File: src/rtl/mux_sel_arbiter_if.sv
// Request/grant bundle between the channel writers, the arbiter and the
// registered mux stage it feeds.
interface mux_sel_arbiter_if #(
    parameter int NUM_CH = 4,
    parameter int DW     = 8
) ();
    localparam int SEL_W = $clog2(NUM_CH);

    logic [NUM_CH-1:0]    req_valid;
    logic [NUM_CH*DW-1:0] req_data;
    logic [NUM_CH-1:0]    req_ready;
    logic [NUM_CH*DW-1:0] in;
    logic [SEL_W-1:0]     s;
    logic                 sel_valid;
    logic                 sel_ready;

    modport master (
        output req_valid,
        output req_data,
        output sel_ready,
        input  req_ready,
        input  in,
        input  s,
        input  sel_valid
    );

    modport slave (
        input  req_valid,
        input  req_data,
        input  sel_ready,
        output req_ready,
        output in,
        output s,
        output sel_valid
    );
endinterface

File: src/rtl/mux_sel_arbiter.sv
// One-word buffer per channel, round-robin grant onto the mux select;
// the select is held until the mux output consumer takes it.
module mux_sel_arbiter #(
    parameter int NUM_CH = 4,
    parameter int DW     = 8
) (
    input  logic             clk,
    input  logic             rst,
    mux_sel_arbiter_if.slave bus
);
    localparam int SEL_W = $clog2(NUM_CH);

    typedef enum logic {IDLE, GRANT} state_e;

    state_e               state_q, state_d;
    logic [NUM_CH-1:0]    full_q, full_d;
    logic [NUM_CH*DW-1:0] buf_q, buf_d;
    logic [SEL_W-1:0]     s_q, s_d;
    logic [SEL_W-1:0]     ptr_q, ptr_d;
    logic                 sel_valid_q, sel_valid_d;
    logic [SEL_W-1:0]     winner;
    logic [SEL_W-1:0]     idx;

    // Scan downward so the candidate closest to ptr is the last one written.
    always_comb begin
        winner = '0;
        idx    = '0;
        for (int k = NUM_CH - 1; k >= 0; k--) begin
            idx = ptr_q + SEL_W'(k);
            if (full_q[idx]) winner = idx;
        end
    end

    always_comb begin
        state_d     = state_q;
        full_d      = full_q;
        buf_d       = buf_q;
        s_d         = s_q;
        ptr_d       = ptr_q;
        sel_valid_d = sel_valid_q;

        for (int i = 0; i < NUM_CH; i++) begin
            if (bus.req_valid[i] && !full_q[i]) begin
                full_d[i]          = 1'b1;
                buf_d[i*DW +: DW]  = bus.req_data[i*DW +: DW];
            end
        end

        unique case (state_q)
            IDLE: begin
                if (|full_q) begin
                    s_d         = winner;
                    sel_valid_d = 1'b1;
                    state_d     = GRANT;
                end
            end
            GRANT: begin
                if (bus.sel_ready) begin
                    full_d[s_q] = 1'b0;
                    sel_valid_d = 1'b0;
                    ptr_d       = s_q + SEL_W'(1);
                    state_d     = IDLE;
                end
            end
            default: state_d = IDLE;
        endcase
    end

    always_ff @(posedge clk or negedge rst) begin
        if (!rst) begin
            state_q     <= IDLE;
            full_q      <= '0;
            buf_q       <= '0;
            s_q         <= '0;
            ptr_q       <= '0;
            sel_valid_q <= 1'b0;
        end else begin
            state_q     <= state_d;
            full_q      <= full_d;
            buf_q       <= buf_d;
            s_q         <= s_d;
            ptr_q       <= ptr_d;
            sel_valid_q <= sel_valid_d;
        end
    end

    assign bus.req_ready = ~full_q;
    assign bus.in        = buf_q;
    assign bus.s         = s_q;
    assign bus.sel_valid = sel_valid_q;
endmodule

File: src/flat_wrapper.sv
// flat-port wrapper written by rule: the top's interface ports become plain ports
module mux_sel_arbiter_flat 
#(
    parameter int NUM_CH = 4,
    parameter int DW     = 8
)
  (clk, rst, bus_req_valid, bus_req_data, bus_sel_ready, bus_req_ready, bus_in, bus_s, bus_sel_valid);
  mux_sel_arbiter_if #(.NUM_CH(NUM_CH), .DW(DW)) bus_i ();
  input  logic clk;
  input  logic rst;
  input wire logic [$bits(bus_i.req_valid)-1:0] bus_req_valid;
  input wire logic [$bits(bus_i.req_data)-1:0] bus_req_data;
  input wire logic [$bits(bus_i.sel_ready)-1:0] bus_sel_ready;
  output wire logic [$bits(bus_i.req_ready)-1:0] bus_req_ready;
  output wire logic [$bits(bus_i.in)-1:0] bus_in;
  output wire logic [$bits(bus_i.s)-1:0] bus_s;
  output wire logic [$bits(bus_i.sel_valid)-1:0] bus_sel_valid;
  assign bus_i.req_valid = bus_req_valid;
  assign bus_i.req_data = bus_req_data;
  assign bus_i.sel_ready = bus_sel_ready;
  assign bus_req_ready = bus_i.req_ready;
  assign bus_in = bus_i.in;
  assign bus_s = bus_i.s;
  assign bus_sel_valid = bus_i.sel_valid;
  mux_sel_arbiter #(.NUM_CH(NUM_CH), .DW(DW)) u_core (.clk(clk), .rst(rst), .bus(bus_i));
endmodule
File: config.mk
export PLATFORM = ihp-sg13g2
export DESIGN_NAME = mux_sel_arbiter_flat
export DESIGN_NICKNAME = d
export VERILOG_FILES = /design/src/rtl/mux_sel_arbiter_if.sv /design/src/rtl/mux_sel_arbiter.sv /design/src/flat_wrapper.sv
export SDC_FILE = /design/constraint.sdc
export NUM_CORES = 1
export LEC_CHECK = 0
export BUFFER_PORTS_ARGS = -buffer_cell sg13g2_buf_2
export CAP_MARGIN = 25
export CORE_AREA = 20 20 109 112
export CTS_BUF_LIST = sg13g2_buf_8
export CTS_CLUSTER_DIAMETER = 30
export DETAILED_ROUTE_END_ITERATION = 8
export DIE_AREA = 0 0 129 132
export GPL_ROUTABILITY_DRIVEN = 1
export GPL_TIMING_DRIVEN = 1
export PLACE_DENSITY = 0.68
export RECOVER_POWER = 50
export SYNTH_ARGS = -nofsm -noshare
export SYNTH_HDL_FRONTEND = slang
export SYNTH_SLANG_ARGS = --single-unit
File: constraint.sdc
create_clock -name clk -period 1.7 [get_ports clk]
set_clock_uncertainty 0.15 [all_clocks]
set_input_delay 0.51 -clock clk [delete_from_list [all_inputs] [get_ports clk]]
set_output_delay 0.51 -clock clk [all_outputs]
set_load 0.005 [all_outputs]
==> flow_summary.yaml, run 1 <==
sta:
  finalMaxSlewViolations: 0
  rsz0062_at_grt: "false"
  hold_viol: 0
  maxSlewHeadroom_pct: 81.7
  setup_viol: 0
  fmax_mhz: 767
  holdWs_ns: 0.142
  drv_fanout: 0
  worstMarginPinSlew_ns: 0.458
  finalCritPeriodShare_pct: 76.7
  min_period_ns: 1.30
  tns_ns: 0
  setup_ws_ns: 0.397
critical_path:
  worstPathRequired_ns: 1.60
  cp_data_arrival_time_ns: 1.21
  crit_path_start_kind: "input pin"
  cp_slowest_cell: "nor2_1"
  r2r_start: "u_core.full_q[1]$_DFF_PN0_"
  cpPeakStageDelay_ns: 0.35
  reg2reg_to: "u_core.bus.in[10]$_DFFE_PN0P_"
  cp_max_fo: 8
  end_kind: "flip-flop"
  critical_path.top_delay_family: "simple AND/OR/NAND/NOR gates"
  reg2reg_depth: 2
  worst-path-buf-inv: 2
  r2r_setup_slack_ns: 0.58
  path_class: "in2reg"
  path_cells: "buf_2, inv_1, nor2_1, mux2_1"
cts:
  postCtsSetupRepairBufs: 0
  worstSkewPairLatency_ns: 0.17
  cts.sinks: 42
  cts_buffer_depth: 2
  clk_pin_slew_ns: 0.03
  htree_levels: 3
  cts_root_buffer: "buf_8"
  cts_hold_buffers: 0
  ctsResizeCount: 0
  numCtsBuffers: 9
  cts_tree: "done"
synthesis:
  synth_nets: 161
  yosysSeqAreaShare_pct: 66.9
  syn_area_per_cell_um2: 25.2
  synth.area.top_cells: "dfrbpq_1 67%, mux2_1 19%, o21ai_1 1.8%"
  yosysUniqueCellTypes: 19
  synth_area_um2: 3080
  syn-instance-count: 122
  ys_warn_count: 1
  yosysTopAreaCell: "dfrbpq_1"
  synth_top_cell_area_share_pct: 66.9
  ys_ff_latch: 42
die:
  io_pins: 78
  initial_utilization_pct: 39.9
  rows: 23
  core_area_um2: 7720
  dieArea_um2: 17000
  chipHeight_um: 132
  taps: 0
  die_x_um: 129
cells_and_area:
  nNetsFinal: 256
  seq_area_um2: 2060
  fillers: 419
  design_area_um2: 4040
  drive_gt1_share_pct: 39.4
  layout.cells.most_common: "buf_2"
  antenna_cells: 0
  finalCoreUtilization_pct: 52.3
  finalNonFillerCells: 221
  multi_input_area_um2: 916
  area_growth_pct: 31.2
  most-common-layout-cells: "74 x buf_2, 42 x dfrbpq_1, 33 x mux2_1"
detailed_routing:
  drt_iter0_drc: 57
  metal3WireLength_mm: 2.69
  drc: 0
  drt-metal2-wl_mm: 3.48
  dr.pass1.iters: 4
  wl_mm: 6.21
  viasPerCell: 5.39
  ant_nets: 0
  wl_metal4_um: 43
  wl_per_cell_um: 28.1
  vias: 1192
global_routing:
  gr-total-overflow: 0
  grtUsagemetal2_pct: 13.3
  grtUsagemetal4_pct: 0
  busiest_layer: "Metal2"
  metal3_usage_pct: 8.07
  grt_pass1_wl_mm: 9.24
  antenna_found_initial: 0
  track_usage_pct: 5.22
  grt_max_degree: 9
  grt_pass1_vias: 1337
hold_path:
  whs_endpoint: "u_core.bus.sel_valid$_DFFE_PN0P_"
  min_delay_path_depth: 2
  hold_start: "u_core.bus.sel_valid$_DFFE_PN0P_"
  hold_path_class: "reg2reg"
power:
  p_total_mw: 3.73
  leakage_nw: 259
  power_density_nw_per_um2: 923
  peakVddDrop_mv: 6.53
place:
  dp.cells: 206
  place_area_um2: 3820
  gp_congestion: 0.469
  pre_cts_ws_ns: 0.353
  port_buffers: 77
  dp_hpwl_mm: 5.10
run:
  maxCapViolations: 0
outcome:
  outcome: "completed"
[routing by layer]
layer,share of wire (%),vias up
Metal4,0.69,0
Metal2,56,533
Metal1,-,653
Metal3,43,6
Metal5,0,-
[cells by family after synthesis]
kind of cell / after synthesis / synth area share [%]
compound gates: 15 / 4.89
xor+xnor: 1 / 0.472
buf+inv: 13 / 2.77
flops: 42 / 66.9
mux: 33 / 19.5
simple gates: 18 / 5.54
[layout make-up]
class | instances | share of cell area, %
timing repair buffer | 85 | 18.6
clock buffer | 9 | 5.26
multi-input combinational | 67 | 22.7
sequential | 42 | 51.0
inverter | 12 | 1.66
clock inverter | 6 | 0.809
[cells in the mapped netlist]
master	instances
a21o_1	1
nor2b_1	2
a21oi_1	4
or2_2	2
a221oi_1	1
nand3_1	1
nor2_2	3
mux2_1	33
xor2_1	1
nand2_1	4
dfrbpq_1	42
a22oi_1	3
nor4_2	1
o21ai_1	6
nor2_1	4
inv_2	3
nand2b_1	1
buf_4	1
inv_1	9
[power by group]
part           total [mW]  switching (mW)  internal, mW
Combinational       0.892           0.336         0.556
Sequential           2.18           0.187          1.99
Clock               0.656           0.256         0.399
Total                3.73           0.779          2.95
[flip-flops by register name, summed over array words and instances (netlist names)]
name and flops:
u_core.full_q 4, u_core.bus.sel_valid 1, u_core.ptr_q 2, u_core.bus.s 2, u_core.state_q 1, u_core.bus.in 32
[worst register-to-register path, delay by kind of cell (launching register included)]
family           cells  stage delay (ns)
flip-flops           1             0.23
multiplexers         1             0.25
AND/OR/NAND/NOR      1             0.37
[worst max path at each step]
stage,startpoint,endpoint,slack [ns],cells after the start
2_1_floorplan,bus_req_valid[1],u_core.bus.in[10]$_DFFE_PN0P_,0.55,3
3_3_place_gp,bus_req_valid[3],u_core.bus.in[30]$_DFFE_PN0P_,0.37,4
3_5_place_dp,bus_req_valid[3],u_core.bus.in[31]$_DFFE_PN0P_,0.35,4
4_1_cts,u_core.full_q[1]$_DFF_PN0_,bus_req_ready[1],0.41,2
5_1_grt,bus_req_valid[1],u_core.bus.in[9]$_DFFE_PN0P_,0.36,4
6_report,bus_req_valid[0],u_core.bus.in[7]$_DFFE_PN0P_,0.40,4
Power figures use the tool's default switching activity.
==> run 2, diff against run 1 <==
- clock period: 1.7 -> 1.2 ns (I/O delays scaled with it)
==> run 2 against run 1 <==
Core utilization rose by 0.38 points; global-route usage fell by 0.12 points; clock-buffer cell count did not move; flip-flop and latch count did not move; highest routed layer unchanged; total power rose by 42%; cell count rose by 1.4%; largest power group unchanged; largest cell class unchanged.
==> flow_summary.yaml, run 2 (synthesized netlist as in run 1, its figures left out) <==
hold_path:
  min_delay_path_depth: 2
  whs_endpoint: "u_core.bus.sel_valid$_DFFE_PN0P_"
  hold_start: "u_core.bus.sel_valid$_DFFE_PN0P_"
  hold_path_class: "reg2reg"
outcome:
  outcome: "completed"
cells_and_area:
  drive_gt1_share_pct: 40.2
  finalCoreUtilization_pct: 52.7
  largest_reg_flops: 32
  fillers: 439
  most-common-layout-cells: "75 x buf_2, 42 x dfrbpq_1, 33 x mux2_1"
  antenna_cells: 0
  nNetsFinal: 259
  finalNonFillerCells: 224
  area_growth_pct: 32.1
  layout.cells.most_common: "buf_2"
global_routing:
  grt_pass1_vias: 1317
  antenna_found_initial: 0
  grt_max_degree: 9
  track_usage_pct: 5.10
  gr-total-overflow: 0
  grt_pass1_wl_mm: 9.01
detailed_routing:
  drt_iter0_drc: 42
  dr.pass1.iters: 4
  vias: 1203
  ant_nets: 0
  drc: 0
  viasPerCell: 5.37
  wl_per_cell_um: 27.9
  wl_mm: 6.25
die:
  die_x_um: 129
  dieArea_um2: 17000
  core_area_um2: 7720
  rows: 23
  initial_utilization_pct: 39.9
  taps: 0
  io_pins: 78
  chipHeight_um: 132
critical_path:
  end_kind: "flip-flop"
  path_class: "in2reg"
  r2r_setup_slack_ns: 0.12
  cp_data_arrival_time_ns: 1.03
  reg2reg_to: "u_core.bus.in[3]$_DFFE_PN0P_"
  r2r_start: "u_core.full_q[0]$_DFF_PN0_"
  crit_path_start_kind: "input pin"
  reg2reg_depth: 2
  worstPathRequired_ns: 1.10
  cp_max_fo: 8
place:
  dp.cells: 209
  port_buffers: 77
  gp_congestion: 0.469
  dp_hpwl_mm: 5.06
cts:
  cts.sinks: 42
  cts_tree: "done"
  cts_hold_buffers: 0
  htree_levels: 3
  ctsResizeCount: 0
  numCtsBuffers: 9
  cts_buffer_depth: 2
  postCtsSetupRepairBufs: 0
  clk_pin_slew_ns: 0.03
  cts_root_buffer: "buf_8"
  worstSkewPairLatency_ns: 0.17
sta:
  worstMarginPinSlew_ns: 0.434
  rsz0062_at_grt: "false"
  holdWs_ns: 0.142
  finalMaxSlewViolations: 0
  fmax_mhz: 885
  drv_fanout: 0
  min_period_ns: 1.13
  finalCritPeriodShare_pct: 94.2
  hold_viol: 0
  maxSlewHeadroom_pct: 82.7
  tns_ns: 0
  setup_viol: 0
power:
  leakage_nw: 253
  peakVddDrop_mv: 7.31
  power_density_nw_per_um2: 1300
run:
  maxCapViolations: 0
run 2: cell types whose count changed in the layout (fill, tap and decap cells not counted):
cell and change:
inv_2 +1, buf_1 +2, nor2_1 -1, nor2_2 +1, buf_2 +1, inv_1 -1
run 2: layout make-up:
type,count,area (um2),area share [%]
flip-flops and latches,42,2060,50.6
inverters,12,68.9,1.70
clock buffers,9,212,5.22
multi-input cells,67,920,22.6
clock inverters,6,32.7,0.803
repair buffers,88,775,19.1
run 2: how the worst max path moves through the flow:
stage | from | depth (start not counted) | endpoint | slack, ns
final | bus_req_valid[0] | 4 | u_core.bus.in[3]$_DFFE_PN0P_ | 0.07
after global routing | u_core.full_q[1]$_DFF_PN0_ | 2 | bus_req_ready[1] | 0.04
after CTS | u_core.full_q[1]$_DFF_PN0_ | 2 | bus_req_ready[1] | 0.06
after detailed placement | bus_req_valid[2] | 4 | u_core.bus.in[18]$_DFFE_PN0P_ | 0.06
after global placement | bus_req_valid[3] | 4 | u_core.bus.in[28]$_DFFE_PN0P_ | 0.07
after floorplan | bus_req_valid[1] | 3 | u_core.bus.in[10]$_DFFE_PN0P_ | 0.20
run 2: metrics by stage:
step	total power, mW	setup WS (ns)	area, um2
after floorplan	3.70	0.202	3080
after global routing	5.56	0.0360	4070
after global placement	4.41	0.0703	3860
final	5.29	0.0699	4070
after detailed placement	4.42	0.0597	3860
after CTS	5.37	0.0578	4110
run 2: metal layers:
metal / track usage (%) / routed length [um] / vias to the layer above
Metal5: 0 / 0 / -
Metal4: 0 / 26 / 0
Metal3: 8.13 / 2720 / 4
Metal2: 12.7 / 3500 / 545
Metal1: - / - / 654
run 2: where the power goes:
group | internal [mW] | switching, mW | total [mW]
combinational | 0.795 | 0.472 | 1.27
sequential | 2.82 | 0.270 | 3.09
clock | 0.565 | 0.362 | 0.928
run 2: worst max-delay path, cell delays in order:
cell and delay [ns]:
buf_2 0.05, inv_1 0.04, nor2_1 0.34, mux2_1 0.25
==> run 3, diff against run 2 <==
- clock period: 1.2 -> 1.1 ns (I/O delays scaled with it)
==> run 3 against run 2 <==
Non-clock buffer count grew 3; cell count grew 1.3%; total power grew 9.8%; design area grew 2.5%; first-iteration DRC count shrank 4.8%; global-route usage shrank 0.16 points; largest cell class unchanged; hold slack lost 0.0016 ns.
==> flow_summary.yaml, run 3 (synthesized netlist as in run 1, its figures left out) <==
global_routing:
  grt_pass1_wl_mm: 8.95
  antenna_found_initial: 0
  gr-total-overflow: 0
  metal3_usage_pct: 7.58
  grt_pass1_vias: 1285
  grt_max_degree: 9
  track_usage_pct: 4.95
  grtUsagemetal4_pct: 0
  busiest_layer: "Metal2"
  grtUsagemetal2_pct: 12.7
die:
  chipHeight_um: 132
  die_x_um: 129
  dieArea_um2: 17000
  rows: 23
  initial_utilization_pct: 39.9
  taps: 0
  core_area_um2: 7720
  io_pins: 78
power:
  peakVddDrop_mv: 6.17
  leakage_nw: 253
  p_int_mw: 4.60
  comb_power_share_pct: 24.5
  p_total_mw: 5.81
  switching_share_pct: 20.8
  switching_power_mw: 1.21
  clkPwrFrac_pct: 17.2
  seq_power_share_pct: 58.3
  power_density_nw_per_um2: 1390
cells_and_area:
  area_growth_pct: 35.4
  fillers: 418
  finalCoreUtilization_pct: 54.0
  largest_reg_flops: 32
  drive_gt1_share_pct: 43.2
  antenna_cells: 0
  layout.cells.most_common: "buf_2"
  nNetsFinal: 262
  most-common-layout-cells: "76 x buf_2, 39 x dfrbpq_1, 33 x mux2_1"
  design_area_um2: 4170
sta:
  min_period_ns: 1.04
  worstMarginPinSlew_ns: 0.233
  hold_viol: 0
  drv_fanout: 0
  tns_ns: 0
  fmax_mhz: 964
  rsz0062_at_grt: "false"
  setup_viol: 0
  maxSlewHeadroom_pct: 90.7
  finalCritPeriodShare_pct: 94.3
  finalMaxSlewViolations: 0
  holdWs_ns: 0.140
detailed_routing:
  ant_nets: 0
  vias: 1186
  drt_iter0_drc: 40
  wl_per_cell_um: 27.1
  wl_mm: 6.14
  viasPerCell: 5.22
  dr.pass1.iters: 4
  drc: 0
cts:
  cts_buffer_depth: 2
  worstSkewPairLatency_ns: 0.17
  cts.sinks: 42
  numCtsBuffers: 9
  htree_levels: 3
  clk_pin_slew_ns: 0.03
  postCtsSetupRepairBufs: 0
  cts_root_buffer: "buf_8"
  cts_tree: "done"
critical_path:
  crit_path_start_kind: "flip-flop"
  cpPeakStageDelay_ns: 0.24
  cp_data_arrival_time_ns: 0.56
  path_class: "reg2out"
  r2r_setup_slack_ns: 0.12
  cp_slowest_cell: "dfrbpq_1"
  end_kind: "primary output"
  worstPathRequired_ns: 0.62
  path_cells: "inv_1, buf_2"
  cp_max_fo: 5
place:
  port_buffers: 77
  place_area_um2: 4020
  dp_hpwl_mm: 5.05
  gp_congestion: 0.469
hold_path:
  hold_path_class: "reg2reg"
outcome:
  outcome: "completed"
run:
  maxCapViolations: 0
==> run 3: cell count changes in the layout (fill, tap and decap cells not counted) <==
cell / before / now
buf_1: 13 / 12
buf_16: 0 / 1
buf_2: 75 / 76
buf_4: 0 / 1
buf_8: 9 / 10
dfrbpq_1: 42 / 39
dfrbpq_2: 0 / 3
nor4_1: 1 / 0
nor4_2: 0 / 1
==> run 3: area by class of cell <==
cell class              instances  area (um2)  area share (%)
clock buffers                   9         212            5.09
inverters                      12        68.9            1.65
repair buffers                 91         860            20.6
clock inverters                 6        32.7           0.784
multi-input cells              67         931            22.3
flip-flops and latches         42        2060            49.5
==> run 3: metrics by stage <==
step	std cells	worst slack, ns
after global routing	227	0.0188
final	227	0.0628
after floorplan	122	0.132
after detailed placement	212	0.0446
after CTS	227	0.0204
after global placement	212	0.0542
==> run 3: power groups by stage <==
stage / combinational [mW] / sequential [mW] / clock, mW
floorplan: 0.682 / 3.36 / 0
detailed placement: 1.50 / 3.40 / 0
CTS: 1.51 / 3.39 / 1.02
finish: 1.42 / 3.38 / 1.00
global placement: 1.49 / 3.40 / 0
global route: 1.58 / 3.45 / 1.07
==> run 3: worst max-delay path: cells and delay by family, from the launching register on <==
kind	cells	cell delay, ns
buffers and inverters	2	0.16
flip-flops	1	0.24
==> run 3: layer usage <==
metal / share of wire (%) / routed length, um / up-vias
Metal1: - / - / 663
Metal2: 57 / 3510 / 515
Metal3: 42 / 2610 / 8
Metal4: 0.42 / 26 / 0
Metal5: 0 / 0 / -
==> run 3: final timing paths <==
| path | start | to | depth (start not counted) |
|---|---|---|---|
| worst max register to register | u_core.full_q[1]$_DFF_PN0_ | u_core.bus.in[14]$_DFFE_PN0P_ | 3 |
| worst min-delay path | u_core.bus.sel_valid$_DFFE_PN0P_ | u_core.bus.sel_valid$_DFFE_PN0P_ | 2 |
| worst min register to register | u_core.bus.sel_valid$_DFFE_PN0P_ | u_core.bus.sel_valid$_DFFE_PN0P_ | 2 |
| worst max-delay path | u_core.full_q[0]$_DFF_PN0_ | bus_req_ready[0] | 2 |
| min in group asynchronous | rst | u_core.bus.in[8]$_DFFE_PN0P_ | 1 |
| max in group asynchronous | rst | u_core.full_q[0]$_DFF_PN0_ | 3 |
==> run 3: repair_timing <==
| item | 4_1_cts | 5_1_grt |
|---|---|---|
| pin swaps | 0 | 0 |
| resized for setup | 1 | 2 |
| hold buffers | 0 | 0 |
| endpoints found under the setup margin | 1 | 2 |
| gates cloned | 0 | 0 |
